This run uses the IHP SG13G2 PDK with a modified .lib file. The gates' delay, capacitance and power values were changed, so the results differ from those of the original IHP SG13G2. The other PDK files (.lef, .gds, wire RC) are unchanged.

[config.mk]
export PLATFORM = ihp-sg13g2
export DESIGN_NAME = scan_sel_gen
export DESIGN_NICKNAME = d
export VERILOG_FILES = /design/src/rtl/scan_sel_gen.sv
export SDC_FILE = /design/constraint.sdc
export NUM_CORES = 1
export LEC_CHECK = 0
export BUFFER_PORTS_ARGS = -buffer_cell sg13g2_buf_2
export CAP_MARGIN = 20
export CORE_AREA = 18 18 81 84
export DETAILED_ROUTE_END_ITERATION = 10
export DIE_AREA = 0 0 99 102
export GPL_TIMING_DRIVEN = 1
export HOLD_SLACK_MARGIN = 0.05
export LIB_FILES = /design/modified/sg13g2_stdcell_typ_1p20V_25C.lib
export MAX_ROUTING_LAYER = Metal4
export PLACE_DENSITY = 0.6
export SLEW_MARGIN = 20
export SYNTH_ARGS = -nofsm -noshare
export SYNTH_HDL_FRONTEND = slang
export SYNTH_SLANG_ARGS = --single-unit
[constraint.sdc]
create_clock -name clk -period 1.3 [get_ports clk]
set_input_delay 0.065 -clock clk [delete_from_list [all_inputs] [get_ports clk]]
set_output_delay 0.065 -clock clk [all_outputs]
set_load 0.02 [all_outputs]
[src/rtl/scan_sel_gen.sv]
// ---------------------------------------------------------------------------
// scan_sel_gen
//
// Generates a 2-bit scan select code for a downstream 2-to-4 decoder. The
// code advances (up or down) once every div+1 enabled RUN cycles. The scan can
// be frozen (HOLD), stopped (IDLE), or have its code loaded directly.
//
// Ports
//   clk        in   clock, all state changes on the rising edge
//   rst_n      in   asynchronous active-low reset
//   en         in   scan enable; low forces IDLE
//   hold_req   in   freeze the scan (RUN <-> HOLD)
//   dir        in   0 = count up, 1 = count down (sampled in the tick cycle)
//   load       in   synchronous load of the select code
//   load_val   in   code to load; bit 1 -> i0, bit 0 -> i1
//   div        in   prescale divisor; advance every div+1 RUN cycles
//   i0, i1     out  select MSB / LSB (registered)
//   step       out  one-cycle pulse in the cycle the code takes a new value
//   wrap       out  pulse with step when the advance wraps (3->0 / 0->3)
//   busy       out  high while in RUN
// ---------------------------------------------------------------------------
module scan_sel_gen #(
  parameter int DIV_W = 8
) (
  input  logic             clk,
  input  logic             rst_n,
  input  logic             en,
  input  logic             hold_req,
  input  logic             dir,
  input  logic             load,
  input  logic [1:0]       load_val,
  input  logic [DIV_W-1:0] div,
  output logic             i0,
  output logic             i1,
  output logic             step,
  output logic             wrap,
  output logic             busy
);

  typedef enum logic [1:0] {
    ST_IDLE = 2'd0,
    ST_RUN  = 2'd1,
    ST_HOLD = 2'd2
  } state_t;

  state_t           state_q, state_d;
  logic [1:0]       sel_q, sel_d;
  logic [DIV_W-1:0] pcnt_q, pcnt_d;
  logic             step_q, step_d;
  logic             wrap_q, wrap_d;
  logic             busy_q, busy_d;

  logic             tick;
  logic [1:0]       sel_adv;
  logic             adv_wrap;

  // Terminal tick uses >= so that lowering div below the running count
  // still produces a tick on the next RUN cycle instead of counting on
  // until the counter wraps around.
  assign tick     = (state_q == ST_RUN) && (pcnt_q >= div);
  assign sel_adv  = dir ? (sel_q - 2'd1) : (sel_q + 2'd1);
  assign adv_wrap = dir ? (sel_q == 2'd0) : (sel_q == 2'd3);

  always_comb begin
    state_d = state_q;
    sel_d   = sel_q;
    pcnt_d  = pcnt_q;
    step_d  = 1'b0;
    wrap_d  = 1'b0;

    // en low dominates every other transition.
    if (!en) begin
      state_d = ST_IDLE;
    end else begin
      case (state_q)
        ST_IDLE: state_d = hold_req ? ST_HOLD : ST_RUN;
        ST_RUN:  state_d = hold_req ? ST_HOLD : ST_RUN;
        ST_HOLD: state_d = hold_req ? ST_HOLD : ST_RUN;
        default: state_d = ST_IDLE;
      endcase
    end

    // Prescaler and advance are evaluated in the current state, so a tick
    // in the same cycle that hold_req or en changes still completes.
    case (state_q)
      ST_RUN:  pcnt_d = tick ? '0 : pcnt_q + DIV_W'(1);
      ST_HOLD: pcnt_d = pcnt_q;
      default: pcnt_d = '0;
    endcase

    if (tick) begin
      sel_d  = sel_adv;
      step_d = 1'b1;
      wrap_d = adv_wrap;
    end

    // Load overrides any advance but leaves the state machine alone.
    if (load) begin
      sel_d  = load_val;
      pcnt_d = '0;
      step_d = 1'b0;
      wrap_d = 1'b0;
    end

    busy_d = (state_d == ST_RUN);
  end

  always_ff @(posedge clk or negedge rst_n) begin
    if (!rst_n) begin
      state_q <= ST_IDLE;
      sel_q   <= 2'd0;
      pcnt_q  <= '0;
      step_q  <= 1'b0;
      wrap_q  <= 1'b0;
      busy_q  <= 1'b0;
    end else begin
      state_q <= state_d;
      sel_q   <= sel_d;
      pcnt_q  <= pcnt_d;
      step_q  <= step_d;
      wrap_q  <= wrap_d;
      busy_q  <= busy_d;
    end
  end

  assign i0   = sel_q[1];
  assign i1   = sel_q[0];
  assign step = step_q;
  assign wrap = wrap_q;
  assign busy = busy_q;

endmodule

[ihp-sg13g2_excerpts/config.mk]
# Some lines of ihp-sg13g2/config.mk
# A value set with ?= is a default, which the design's own settings replace.
export DONT_USE_CELLS += \
sg13g2_lgcp_1 \
sg13g2_sighold \
sg13g2_slgcp_1 \
sg13g2_dfrbp_2
export IO_PLACER_V ?= Metal2
export IO_PLACER_H ?= Metal3
export CORE_MARGIN ?= 17.5
export PLACE_DENSITY ?= 0.65
export MIN_ROUTING_LAYER    ?= Metal2
export MAX_ROUTING_LAYER    ?= Metal5
[ihp-sg13g2_excerpts/tech.lef]
# Some lines of ihp-sg13g2/lef/sg13g2_tech.lef
LAYER Metal2
  TYPE ROUTING ;
  DIRECTION VERTICAL ;
  PITCH 0.48 ;
  WIDTH 0.20 ;
END Metal2
LAYER Metal3
  TYPE ROUTING ;
  DIRECTION HORIZONTAL ;
  PITCH 0.42 ;
  WIDTH 0.20 ;
END Metal3
LAYER Metal4
  TYPE ROUTING ;
  DIRECTION VERTICAL ;
  PITCH 0.48 ;
  WIDTH 0.20 ;
END Metal4
LAYER Metal5
  TYPE ROUTING ;
  DIRECTION HORIZONTAL ;
  PITCH 0.42 ;
  WIDTH 0.20 ;
END Metal5
# Some lines of ihp-sg13g2/lef/sg13g2_stdcell.lef
SITE CoreSite
  CLASS CORE ;
  SIZE 0.48 BY 3.78 ;
END CoreSite
[ihp-sg13g2_excerpts/setRC.tcl]
# Some lines of ihp-sg13g2/setRC.tcl
# kohm/um and pF/um, for estimates until the routed wires are extracted.
set_layer_rc -layer Metal2 -resistance 2.53519E-03 -capacitance 1.69121E-04
set_layer_rc -layer Metal3 -resistance 1.54329E-03 -capacitance 1.82832E-04
set_layer_rc -layer Metal4 -resistance 6.31424E-04 -capacitance 1.66454E-04
set_layer_rc -layer Metal5 -resistance 6.84051E-04 -capacitance 8.57431E-05
set_wire_rc -signal -resistance 2.07259E-03 -capacitance 1.73072E-04
set_wire_rc -clock -resistance 2.48603E-03 -capacitance 1.44812E-04
[ihp-sg13g2_excerpts/modified/cells.lib]
/* modified .lib: these are not the original PDK's values */
/* An excerpt, not the whole library; the values are the modified ones that the flow read. Cells:
   for some kinds of gate, the type with the most instances after synthesis of run 1. It also covers
   part of the worst setup path after synthesis of run 1. Some of that path's arcs have their delay
   table, with only the index points near the path's slews and loads. Of an arc's conditions, only
   those that set its delay on the path are kept. Further tables are examples, with their first few
   index points only. Other cells, attributes and tables are omitted. */
/* /design/modified/sg13g2_stdcell_typ_1p20V_25C.lib (modified) */
library (sg13g2_stdcell_typ_1p20V_25C) {
  delay_model : table_lookup;
  capacitive_load_unit (1,pf);
  leakage_power_unit : "1pW";
  time_unit : "1ns";
  voltage_unit : "1V";
  nom_voltage : 1.2;
  power_lut_template (POWER_7x7ds1) {
    variable_1 : input_transition_time;
    variable_2 : total_output_net_capacitance;
  }
  lu_table_template (TIMING_DELAY_7x7ds1) {
    variable_1 : input_net_transition;
    variable_2 : total_output_net_capacitance;
  }
  power_lut_template (passive_POWER_7x1ds1) {
    variable_1 : input_transition_time;
  }
  cell (sg13g2_a21oi_1) {
    area : 9.072;
    cell_leakage_power : 216.362;
    pin (Y) {
      direction : "output";
      function : "!((A1*A2)+B1)";
      timing () {
        related_pin : "A1";
        timing_sense : negative_unate;
        timing_type : combinational;
        cell_rise (TIMING_DELAY_7x7ds1) {
          index_1 ("0.0186, 0.0966, 0.174");
          index_2 ("0.001, 0.0234, 0.039");
          values ( \
            "0.0253315, 0.0964996, 0.145117", \
            "0.0392298, 0.114027, 0.162874", \
            "0.0468378, 0.128764, 0.178232" \
          );
        }
      }
    }
    pin (A1) {
      direction : "input";
      capacitance : 0.00250155;
    }
    pin (A2) {
      direction : "input";
      capacitance : 0.00253108;
    }
    pin (B1) {
      direction : "input";
      capacitance : 0.00238898;
    }
  }
  cell (sg13g2_and4_1) {
    area : 14.5152;
    cell_leakage_power : 255.207;
    pin (X) {
      direction : "output";
      function : "(A*B*C*D)";
      timing () {
        related_pin : "A";
        timing_sense : positive_unate;
        timing_type : combinational;
        cell_rise (TIMING_DELAY_7x7ds1) {
          index_1 ("0.0186, 0.0966");
          index_2 ("0.001, 0.0234");
          values ( \
            "0.0853373, 0.147487", \
            "0.107895, 0.17056" \
          );
        }
      }
    }
    pin (A) {
      direction : "input";
      capacitance : 0.00168254;
    }
    pin (B) {
      direction : "input";
      capacitance : 0.00177201;
    }
    pin (C) {
      direction : "input";
      capacitance : 0.00176874;
    }
    pin (D) {
      direction : "input";
      capacitance : 0.0017744;
    }
  }
  cell (sg13g2_buf_1) {
    area : 7.2576;
    cell_leakage_power : 176.507;
    pin (X) {
      direction : "output";
      function : "A";
      timing () {
        related_pin : "A";
        timing_sense : positive_unate;
        timing_type : combinational;
        cell_rise (TIMING_DELAY_7x7ds1) {
          index_1 ("0.0186, 0.0966");
          index_2 ("0.001, 0.0234, 0.039");
          values ( \
            "0.0467188, 0.108396, 0.149358", \
            "0.0779958, 0.140274, 0.181302" \
          );
        }
      }
    }
    pin (A) {
      direction : "input";
      capacitance : 0.00201442;
    }
  }
  cell (sg13g2_dfrbpq_1) {
    area : 48.9888;
    cell_leakage_power : 694.302;
    pin (Q) {
      direction : "output";
      function : "IQ";
      timing () {
        related_pin : "CLK";
        timing_sense : non_unate;
        timing_type : rising_edge;
        cell_rise (TIMING_DELAY_7x7ds1) {
          index_1 ("0.0186, 0.0966, 0.174");
          index_2 ("0.0234, 0.039");
          values ( \
            "0.208263, 0.24898", \
            "0.24412, 0.284946", \
            "0.268135, 0.308951" \
          );
        }
      }
    }
    pin (CLK) {
      direction : "input";
      capacitance : 0.00271429;
      internal_power () {
        rise_power (passive_POWER_7x1ds1) {
          index_1 ("0.0186, 0.0966");
          values ( \
            "0.00894791, 0.00863501" \
          );
        }
      }
    }
    pin (D) {
      direction : "input";
      capacitance : 0.00139123;
    }
    pin (RESET_B) {
      direction : "input";
      capacitance : 0.00498493;
    }
    ff (IQ,IQN) {
      clear : "RESET_B'";
      clocked_on : "CLK";
      next_state : "D";
    }
  }
  cell (sg13g2_inv_1) {
    area : 5.4432;
    cell_leakage_power : 88.8345;
    pin (Y) {
      direction : "output";
      function : "!(A)";
      timing () {
        related_pin : "A";
        timing_sense : negative_unate;
        timing_type : combinational;
        cell_rise (TIMING_DELAY_7x7ds1) {
          index_1 ("0.0186, 0.0966, 0.174");
          index_2 ("0.001, 0.0234, 0.039");
          values ( \
            "0.0215929, 0.0891417, 0.134544", \
            "0.0418251, 0.133748, 0.180959", \
            "0.0519323, 0.169082, 0.221799" \
          );
        }
      }
    }
    pin (A) {
      direction : "input";
      capacitance : 0.00200722;
    }
  }
  cell (sg13g2_mux2_1) {
    area : 18.144;
    cell_leakage_power : 371.972;
    pin (X) {
      direction : "output";
      function : "(!S*A0)+(S*A1)";
      timing () {
        related_pin : "A0";
        timing_sense : positive_unate;
        timing_type : combinational;
        cell_rise (TIMING_DELAY_7x7ds1) {
          index_1 ("0.0186, 0.0966");
          index_2 ("0.001, 0.0234, 0.039");
          values ( \
            "0.0427694, 0.0810001, 0.105031", \
            "0.0619949, 0.100406, 0.124489" \
          );
        }
      }
    }
    pin (A0) {
      direction : "input";
      capacitance : 0.00275274;
    }
    pin (A1) {
      direction : "input";
      capacitance : 0.00285576;
    }
    pin (S) {
      direction : "input";
      capacitance : 0.00499981;
    }
  }
  cell (sg13g2_nand2_1) {
    area : 7.2576;
    cell_leakage_power : 133.243;
    pin (Y) {
      direction : "output";
      function : "!(A*B)";
      internal_power () {
        related_pin : "B";
        rise_power (POWER_7x7ds1) {
          index_1 ("0.0186, 0.0966, 0.174");
          index_2 ("0.001, 0.0234, 0.039");
          values ( \
            "0.00182224, 0.00196007, 0.00193701", \
            "0.00167973, 0.0018329, 0.00183776", \
            "0.00178841, 0.00177529, 0.00180996" \
          );
        }
      }
    }
    pin (A) {
      direction : "input";
      capacitance : 0.00227988;
    }
    pin (B) {
      direction : "input";
      capacitance : 0.00235271;
    }
  }
  cell (sg13g2_nand2b_1) {
    area : 9.072;
    pin (Y) {
      direction : "output";
      function : "!(!A_N*B)";
      timing () {
        related_pin : "A_N";
        timing_sense : positive_unate;
        timing_type : combinational;
        cell_rise (TIMING_DELAY_7x7ds1) {
          index_1 ("0.0186, 0.0966");
          index_2 ("0.001, 0.0234, 0.039");
          values ( \
            "0.0531317, 0.119914, 0.164306", \
            "0.0871499, 0.154515, 0.199097" \
          );
        }
      }
    }
    pin (A_N) {
      direction : "input";
      capacitance : 0.00177132;
    }
    pin (B) {
      direction : "input";
      capacitance : 0.00239004;
    }
  }
  cell (sg13g2_nand4_1) {
    area : 10.8864;
    pin (Y) {
      direction : "output";
      function : "!(A*B*C*D)";
      timing () {
        related_pin : "B";
        timing_sense : negative_unate;
        timing_type : combinational;
        cell_fall (TIMING_DELAY_7x7ds1) {
          index_1 ("0.0186, 0.0966");
          index_2 ("0.001, 0.0234, 0.039");
          values ( \
            "0.0726477, 0.254182, 0.378963", \
            "0.0990466, 0.28685, 0.412242" \
          );
        }
      }
    }
    pin (A) {
      direction : "input";
      capacitance : 0.00226811;
    }
    pin (B) {
      direction : "input";
      capacitance : 0.00237817;
    }
    pin (C) {
      direction : "input";
      capacitance : 0.00239297;
    }
    pin (D) {
      direction : "input";
      capacitance : 0.00236948;
    }
  }
  cell (sg13g2_nor2_2) {
    area : 10.8864;
    pin (Y) {
      direction : "output";
      function : "!(A+B)";
      timing () {
        related_pin : "B";
        timing_sense : negative_unate;
        timing_type : combinational;
        cell_rise (TIMING_DELAY_7x7ds1) {
          index_1 ("0.0186, 0.0966");
          index_2 ("0.001, 0.0234");
          values ( \
            "0.0282654, 0.0903787", \
            "0.0469423, 0.12125" \
          );
        }
      }
    }
    pin (A) {
      direction : "input";
      capacitance : 0.00528102;
    }
    pin (B) {
      direction : "input";
      capacitance : 0.00509993;
    }
  }
  cell (sg13g2_nor2b_1) {
    area : 9.072;
    cell_leakage_power : 192.782;
    pin (Y) {
      direction : "output";
      function : "!(A+!B_N)";
      internal_power () {
        related_pin : "B_N";
        rise_power (POWER_7x7ds1) {
          index_1 ("0.0186, 0.0966");
          index_2 ("0.001, 0.0234");
          values ( \
            "0.00244487, 0.00253859", \
            "0.00238904, 0.00250901" \
          );
        }
      }
    }
    pin (A) {
      direction : "input";
      capacitance : 0.00266037;
    }
    pin (B_N) {
      direction : "input";
      capacitance : 0.002062;
    }
  }
  cell (sg13g2_nor4_2) {
    area : 21.7728;
    pin (Y) {
      direction : "output";
      function : "!(A+B+C+D)";
      timing () {
        related_pin : "A";
        timing_sense : negative_unate;
        timing_type : combinational;
        cell_rise (TIMING_DELAY_7x7ds1) {
          index_1 ("0.0186, 0.0966");
          index_2 ("0.001, 0.0468");
          values ( \
            "0.101196, 0.351364", \
            "0.124361, 0.375029" \
          );
        }
      }
    }
    pin (A) {
      direction : "input";
      capacitance : 0.00524058;
    }
    pin (B) {
      direction : "input";
      capacitance : 0.00520262;
    }
    pin (C) {
      direction : "input";
      capacitance : 0.00516157;
    }
    pin (D) {
      direction : "input";
      capacitance : 0.00503591;
    }
  }
  cell (sg13g2_o21ai_1) {
    area : 9.072;
    cell_leakage_power : 283.674;
    pin (Y) {
      direction : "output";
      function : "!((A1+A2)*B1)";
      timing () {
        related_pin : "B1";
        timing_sense : negative_unate;
        timing_type : combinational;
        when : "(!A1 * A2)";
        cell_fall (TIMING_DELAY_7x7ds1) {
          index_1 ("0.0186, 0.0966");
          index_2 ("0.001, 0.0234");
          values ( \
            "0.0225941, 0.0928115", \
            "0.0379758, 0.12203" \
          );
        }
      }
    }
    pin (A1) {
      direction : "input";
      capacitance : 0.00246123;
    }
    pin (A2) {
      direction : "input";
      capacitance : 0.00243864;
    }
    pin (B1) {
      direction : "input";
      capacitance : 0.00234303;
    }
  }
  cell (sg13g2_or4_2) {
    area : 16.3296;
    cell_leakage_power : 214.307;
    pin (X) {
      direction : "output";
      function : "(A+B+C+D)";
      timing () {
        related_pin : "A";
        timing_sense : positive_unate;
        timing_type : combinational;
        cell_rise (TIMING_DELAY_7x7ds1) {
          index_1 ("0.0186, 0.0966");
          index_2 ("0.001, 0.0468, 0.078");
          values ( \
            "0.0450746, 0.0889355, 0.114662", \
            "0.0713974, 0.115403, 0.141108" \
          );
        }
      }
    }
    pin (A) {
      direction : "input";
      capacitance : 0.00225977;
    }
    pin (B) {
      direction : "input";
      capacitance : 0.00219571;
    }
    pin (C) {
      direction : "input";
      capacitance : 0.00216788;
    }
    pin (D) {
      direction : "input";
      capacitance : 0.00209269;
    }
  }
  cell (sg13g2_xnor2_1) {
    area : 14.5152;
    cell_leakage_power : 428.487;
    pin (Y) {
      direction : "output";
      function : "!(A^B)";
      timing () {
        related_pin : "A";
        timing_sense : non_unate;
        timing_type : combinational;
        cell_rise (TIMING_DELAY_7x7ds1) {
          index_1 ("0.0186, 0.0966");
          index_2 ("0.001, 0.0234, 0.039");
          values ( \
            "0.0397092, 0.136083, 0.201733", \
            "0.0598146, 0.159566, 0.225482" \
          );
        }
      }
    }
    pin (A) {
      direction : "input";
      capacitance : 0.0053407;
    }
    pin (B) {
      direction : "input";
      capacitance : 0.00483389;
    }
  }
}
The following results are with the modified .lib, not the original.
Word-level counts from Yosys, hierarchy flattened
Cells that the tools add are included.
Widths: inputs -> output; s select.
- reductions and logical operators: 5
- eq/ne operators: 5
- order comparisons: 1
- add/subtract/negate cells: 3
- muxes and demuxes: 14
- operator list (operator ; count):
    $mux 8 ; 2
    $pmux 8 s2 ; 1
    $mux 2 ; 6
    $add 8x1->8 const B ; 1
    $ge 8x8->1 ; 1
    $mux 1 ; 5
    $eq 2x1->1 const B ; 2
    $eq 2x2->1 const B ; 2
    $logic_not 2->1 ; 2
    $reduce_or 3->1 ; 1
    $add 2x1->2 const B ; 1
    $ne 2x2->1 const B ; 1
    $reduce_bool 2->1 ; 1
    $sub 2x1->2 const B ; 1
    $logic_and 1x1->1 ; 1
- output and inout port bits: 5
- register bits: 15
- input bits: 16
- word-level logic and storage cells: 34

Longest topological paths before layout
Gate-level depths: netlist of run 1.
- depth after elaboration: 5
- depth in mapped cells: 6
- depth with buffers taken out: 6

Worst setup path before layout of run 1
OpenSTA, ideal clock, no wires.
- path kind: register to register
- start point: register state_q[0]
- end point: register sel_q[1]
- buffers on the path: 0
- clock period less this slack: 829 ps
- cell stages (with the launch flop): 7
- slack: 471 ps
- required time: 1177 ps
- setup time: 123 ps
- arrival time: 706 ps
- cell sequence: dfrbpq_1 nand2b_2 nor4_2 o21ai_1 nor2_2 nand2b_1 nand4_1
- word-level cells in the longest chain between the ends: 3
- RTL lines (item ; RTL line ; text):
    start: declaration ; 46 ; state_t state_q, state_d;
    start signal: assignment ; 117 ; state_q <= state_d;
    $eq 2x1->1 ; 60 ; assign tick = (state_q == ST_RUN) && (pcnt_q >= div);
    $logic_and 1x1->1 ; 60 ;
    $reduce_bool 2->1 (no line) ; n/a ;
    end signal: assignment ; 118 ; sel_q <= sel_d;
    end: declaration ; 47 ; logic [1:0] sel_q, sel_d;
Every way passes these cells.
A chain may end at the register's enable or synchronous reset.

Final worst setup path of run 1
- start point: register state_q[1]
- end point: register sel_q[1]
Same word-level chain as after synthesis.

Cells and area after synthesis of run 1, for the excerpt's cell types
- instances and area (cell type ; count ; area of all instances (µm²)):
    dfrbpq_1 ; 14 ; 685.8
    nor2b_1 ; 10 ; 90.7
    nand2_1 ; 10 ; 72.6
    inv_1 ; 10 ; 54.4
    a21oi_1 ; 6 ; 54.4
    nand2b_1 ; 5 ; 45.4
    o21ai_1 ; 5 ; 45.4
    xnor2_1 ; 3 ; 43.5
    nor4_2 ; 2 ; 43.5
    mux2_1 ; 1 ; 18.1
    or4_2 ; 1 ; 16.3
    and4_1 ; 1 ; 14.5
    nand4_1 ; 1 ; 10.9
    nor2_2 ; 1 ; 10.9
    buf_1 ; 1 ; 7.3
    types not in the excerpt (12) ; 34 ; 371.9
    total ; 105 ; 1585.7

Worst setup path after synthesis of run 1, arc by arc
OpenSTA, ideal clock, no wires.
- path kind: register to register
- clock arrival at the launching flip-flop: 0.0000 ns
- arcs (cell type ; pins ; edges ; input transition (ns) ; fanout ; output load (pF) ; arc delay (ns)):
    dfrbpq_1 ; CLK->Q ; rise->rise ; 0.0000 ; 4 ; 0.0297 ; 0.2162
    nand2b_2 ; B->Y ; rise->fall ; 0.1207 ; 3 ; 0.0129 ; 0.0875
    nor4_2 ; A->Y ; fall->rise ; 0.0683 ; 1 ; 0.0024 ; 0.1237
    o21ai_1 ; B1->Y ; rise->fall ; 0.0769 ; 2 ; 0.0073 ; 0.0566
    nor2_2 ; B->Y ; fall->rise ; 0.0467 ; 5 ; 0.0114 ; 0.0658
    nand2b_1 ; A_N->Y ; rise->rise ; 0.0624 ; 1 ; 0.0024 ; 0.0766
    nand4_1 ; B->Y ; rise->fall ; 0.0285 ; 1 ; 0.0014 ; 0.0793
- arrival time: 0.7057 ns
- required time: 1.1766 ns
- slack: 0.4709 ns

The following results are with the modified .lib, not the original.
==> results.md, run 1 <==
- Slew Limit Headroom: 91.70%
- Hold slack: 70.48 ps
- Drt pass-1 iters: 4
- Die height: 102 µm
- Crit path DAT: 960 ps
- Synth Instances: 105
- Drt first-iter violations: 54
- Skew-Pair Late Insertion Delay: 160 ps
- Worst VDD drop: 0.002218 V
- Minimum clock period: 917.9 ps
- Fin. Hold Viols: 0
- Core Area: 0.004010 mm²
- Post-CTS Setup Repair Bufs: 0
- Total CTS buffers: 3
- # fillers: 253
- Tap Cells: 0
- Setup Skew: 2.211 ps
- Max-fanout violation count: 0
- Initial antenna violation count: 0
- Routed Antenna Nets: 0
- Ys Warns: 1
- Largest buffer count on any clock path: 2
- Setup crit start kind: register
- Critical path cell sequence: nand2b_2, nor4_2, o21ai_1, nor2_2, nand2b_1, nand4_1
- Placer Congestion: 0.6056
- Worst endpoint required time: 1350 ps
- Crit Path Class: register to register
- Final setup fails: 0
- Antenna diodes: 0
- Top Ports: 21
- CP max stage delay: 190 ps
- Clock-pin slew on the worst setup and hold paths: 70 ps
- Status: finished clean
- Crit-path max FO: 5
- Library cells used by synthesis: 27
- Area taken by flip-flops and latches: 685.8 µm²
- Maximum operating frequency: 1089 MHz
- Wire per inst: 21.45 µm
- Fraction of layout cells with a size suffix above 1: 22.31%
- Pins Over Slew Limit: 0
- Area grow syn2layout: 14.65%
- Die width: 99 µm
- Htree depth: 1
- RSZ-0062 raised after global routing: no
- Syn nets: 121
- Clock sinks: 14
- Vias in the first global route: 779
- Leak: 259.5 nW
- Max-cap violations: 0
- Cell taking the most area after synthesis: dfrbpq_1
- Setup crit end kind: register
- Worst slew pin tran: 208.2 ps
- Routed WL: 2.788 mm
- Synthesized flop and latch total: 14
- Vias: 793
- Dpl hpwl: 2.313 mm
- Gr ovfl total: 0
- Largest net degree at the start of global routing: 9
- Hold crit path type: primary input to register
- Vias/cell: 6.100
- Final worst-path cycle share: 70.61%
- PwrDens: 364.3 mW/mm²
- First-pass GRT wire length: 4.456 mm
- Sequential fraction of the synthesis area: 43.25%
- Most frequent cells in the layout: buf_2 (23), dfrbpq_1 (14), inv_1 (10), nor2b_1 (10), nand2_1 (10)
- Slowest-stage cell, CP: dfrbpq_1
- Tot GR Track Use: 5.486%
- TritonCTS clock tree: done
- I/O Buffers: 20
- Multi-input gate area: 838.3 µm²
- Fin nets: 148
- Main area contributors after synthesis: dfrbpq_1 (43%), nor2b_1 (5.7%), a221oi_1 (4.6%), nand2_1 (4.6%), nor2_1 (3.7%)
- Final TNS setup: 0 ps
- Commonest non-fill, non-tap cell in the layout: buf_2
- Starting Density: 39.55%
- Clock Tree Root: buf_2
- Row count: 17
- Syn Std Cell Area: 0.001586 mm²
- Area share of the largest cell type after synthesis: 43.25%
- DIE AREA: 0.01010 mm²
- Drc violations: 0
- Syn avg cell area: 15.10 µm²
==> registers in the layout, summed over array words and instances, names as in the netlist <==
register and cells:
wrap 1, state_q 2, sel_q 2, step 1
pcnt_q 8
==> final timing paths <==
path | startpoint | end | slack (ps) | cells after the start
min in group asynchronous | rst_n | sel_q[1] | 120 | 1
min | load_val[0] | sel_q[0] | 70 | 3
max reg2reg | state_q[1] | sel_q[1] | 380 | 6
max in group asynchronous | rst_n | pcnt_q[4] | 910 | 2
min reg2reg | pcnt_q[1] | pcnt_q[1] | 290 | 2
max | state_q[1] | sel_q[1] | 380 | 6
==> critical path, delay by kind of cell, from the launching register on <==
family           cells  cell delay, ps
AND/OR/NAND/NOR      5             560
flip-flops           1             190
AO/OA/AOI/OAI        1              70
==> synthesized netlist by cell type <==
master    number
a21o_1         4
a21oi_1        6
a221oi_1       5
a22oi_1        2
and2_1         1
and3_1         1
and4_1         1
buf_1          1
dfrbpq_1      14
inv_1         10
mux2_1         1
nand2_1       10
nand2b_1       5
nand2b_2       1
nand3_1        4
nand4_1        1
nor2_1         8
nor2_2         1
nor2b_1       10
nor2b_2        1
nor3_1         3
nor4_2         2
o21ai_1        5
or3_1          1
or4_2          1
xnor2_1        3
xor2_1         3
==> per-stage QoR <==
stage / area [µm²] / utilization [%] / setup WS (ps) / instances / total power, mW
final: 1818 / 45.34 / 382.1 / 130 / 0.6623
after floorplan: 1586 / - / 470.9 / 105 / 0.5326
after detailed placement: 1774 / 44.25 / 402.8 / 126 / 0.5642
after CTS: 1818 / 45.34 / 373.8 / 130 / 0.6697
after global placement: 1774 / 44.25 / 425.1 / 126 / 0.5627
after global routing: 1818 / 45.34 / 281.4 / 130 / 0.6920
==> cells by family after synthesis <==
| group | synth area share [%] |
|---|---|
| AO/OA/AOI/OAI | 15.44 |
| XOR/XNOR | 5.492 |
| flip-flops | 43.25 |
| AND/OR/NAND/NOR | 30.78 |
| multiplexers | 1.144 |
| buffers and inverters | 3.890 |
==> where the power goes <==
part | total (mW) | switching (mW) | internal [mW]
Sequential | 0.484 | 0.00747 | 0.477
Combinational | 0.0705 | 0.0414 | 0.0291
Clock | 0.108 | 0.0827 | 0.0247
==> final cells by class <==
| type | count | share of cell area (%) |
|---|---|---|
| Clock buffer | 3 | 1.497 |
| Inverter | 10 | 2.994 |
| Multi-Input combinational cell | 80 | 46.11 |
| Sequential cell | 14 | 37.72 |
| Timing Repair Buffer | 23 | 11.68 |
==> repair_timing <==
action	CTS	global route
hold buffers	1	0
endpoints found under the hold margin	2	0
gates resized for setup	0	0
==> metal layers <==
layer | global-route usage (%) | vias to the layer above | routed length (µm) | share of wire, %
Metal4 | 0 | 0 | 50 | 1.8
Metal1 | - | 424 | - | -
Metal5 | - | - | 0 | 0
Metal3 | 6.243 | 12 | 1244 | 45
Metal2 | 10.01 | 357 | 1493 | 54
(Power assumes the default switching activity.)
==> run 2: changes to the inputs <==
Clock period 1.3 ns to 0.9 ns, I/O delays scaled along.
The following results are with the modified .lib, not the original.
==> run 2 against run 1 <==
  * Clock skew increased by 2.6 ps
  * Non-clock buffer count increased by 12
  * Sequential power increased by 45%
  * Register-to-register slack got worse by 330 ps
  * Setup slack got worse by 330 ps
  * Critical path depth unchanged
  * Clock power increased by 41%
  * Fmax increased by 8.1%
  * Critical endpoint unchanged
==> results.md, run 2 (same netlist as run 1, synthesis figures left out) <==
- Row count: 17
- Max-fanout violation count: 0
- Largest register FFs: 8
- Sw Share: 19.66%
- Hold Crit Depth: 4
- Metal3 routed WL: 1.290 mm
- Commonest non-fill, non-tap cell in the layout: buf_2
- Routed Antenna Nets: 0
- Die height: 102 µm
- Worst VDD drop: 0.003781 V
- Drt pass-1 iters: 4
- Hold crit path type: primary input to register
- Status: finished clean
- Pins Over Slew Limit: 0
- Clock sinks: 14
- Setup crit end kind: register
- Most frequent cells in the layout: buf_2 (25), dfrbpq_1 (11), inv_1 (10), nor2b_1 (10), nand2_1 (10)
- Most flop-heavy register: pcnt_q
- Initial antenna violation count: 0
- Vias in the first global route: 820
- Metal2 GRT Util: 10.77%
- Comb pwr share: 11.5%
- Crit path DAT: 890 ps
- Setup crit start kind: register
- Die width: 99 µm
- Leak: 249.0 nW
- Skew-Pair Late Insertion Delay: 160 ps
- Placer Congestion: 0.6055
- Slew Limit Headroom: 94.63%
- Vias: 803
- Biggest regs: pcnt_q (8), sel_q (2), state_q (2)
- Drc violations: 0
- Metal4 wire len: 43 µm
- Setup Skew: 4.844 ps
- Wire per inst: 20.87 µm
- Fin util: 48.46%
- Max-cap violations: 0
- GRT busiest layer: Metal2
- Largest buffer count on any clock path: 2
- Dpl hpwl: 2.403 mm
- Final setup fails: 0
- Crit-path max FO: 5
- Finished Cell Area: 0.001943 mm²
- Post-route insts no fill: 142
- Routed WL: 2.964 mm
- Metal4 usage: 0%
- Reg2Reg Depth: 6
- Largest net degree at the start of global routing: 9
- Minimum clock period: 849.2 ps
- Clock-pin slew on the worst setup and hold paths: 70 ps
- Fin nets: 160
- Worst endpoint required time: 940 ps
- Final worst-path cycle share: 94.36%
- Vias/cell: 5.655
- Sw Pwr: 0.1893 mW
- RSZ-0062 raised after global routing: yes
- DIE AREA: 0.01010 mm²
- Metal2 Wirelength: 1.630 mm
- Total CTS buffers: 3
- DP Area: 0.001798 mm²
- I/O Buffers: 20
- Final TNS setup: 0 ps
- Htree depth: 1
- Tot GR Track Use: 5.947%
- Int Power: 0.7735 mW
- Core Area: 0.004010 mm²
- Metal3 Track Usage GR: 6.838%
- Clock Tree Root: buf_2
- PwrDens: 495.6 mW/mm²
- TritonCTS clock tree: done
- Top Ports: 21
- Antenna diodes: 0
- Drt first-iter violations: 44
- Area grow syn2layout: 22.54%
- Flop pwr share: 72.8%
- Worst slew pin tran: 134.6 ps
- First-pass GRT wire length: 4.874 mm
- Clock share of power: 15.7%
- Gr ovfl total: 0
- Crit Path Class: register to register
- Fraction of layout cells with a size suffix above 1: 24.65%
- Starting Density: 39.55%
- Tap Cells: 0
- Placed cell count: 129
- Fin. Hold Viols: 0
- Tot Pwr: 0.9630 mW
- Maximum operating frequency: 1178 MHz
## run 2: changes by cell type in the layout (fill, tap and decap cells not counted)
| cell | before | now |
|---|---|---|
| buf_1 | 2 | 9 |
| dfrbpq_2 | 0 | 3 |
| dlygate4sd3_1 | 1 | 4 |
| buf_2 | 23 | 25 |
| dfrbpq_1 | 14 | 11 |
| a21o_1 | 4 | 3 |
| a21o_2 | 0 | 1 |
## run 2: area by class of cell
cell class	instances	area [µm²]
fillers	245	2067
flip-flops and latches	14	691.3
repair buffers	35	330.2
clock buffers	3	27.22
inverters	10	54.43
multi-input cells	80	840.1
## run 2: power groups by stage
stage	Clock, mW	Sequential, mW	Combinational [mW]
3_3_place_gp	0	0.714	0.100
3_5_place_dp	0	0.714	0.102
5_1_grt	0.194	0.698	0.126
4_1_cts	0.164	0.699	0.109
2_1_floorplan	0	0.719	0.0503
6_report	0.152	0.701	0.111
## run 2: routing by layer
metal	share of wire, %	vias up
Metal1	-	449
Metal2	55	346
Metal3	44	8
Metal4	1.5	0
Metal5	0	-
## run 2: worst paths after layout
check | slack (ps) | to | startpoint
max | 50 | sel_q[1] | state_q[1]
min | 80 | wrap | dir
max reg2reg | 50 | sel_q[1] | state_q[1]
min reg2reg | 290 | pcnt_q[1] | pcnt_q[1]
max in group asynchronous | 600 | pcnt_q[5] | rst_n
min in group asynchronous | 110 | sel_q[1] | rst_n
## run 2: repair_timing
item | in CTS | in global routing
endpoints found under the setup margin | 1 | 10
endpoints found under the hold margin | 3 | 1
setup buffers | 2 | 5
hold buffers | 3 | 1
pin swaps | 1 | 9
resized for setup | 0 | 4
## run 2: through the flow
stage	hold slack (ps)	setup WS (ps)
finish	76.43	50.76
global route	66.07	-52.71
CTS	51.70	8.574
detailed placement	155.5	17.61
global placement	152.3	49.88
floorplan	93.76	70.89
## run 2: critical path: stages, from the launching register on
cell      delay [ps]
dfrbpq_1         180
nand2b_2         110
nor4_2           100
o21ai_1           60
nor2_2           100
nand2b_1         100
nand4_1           70
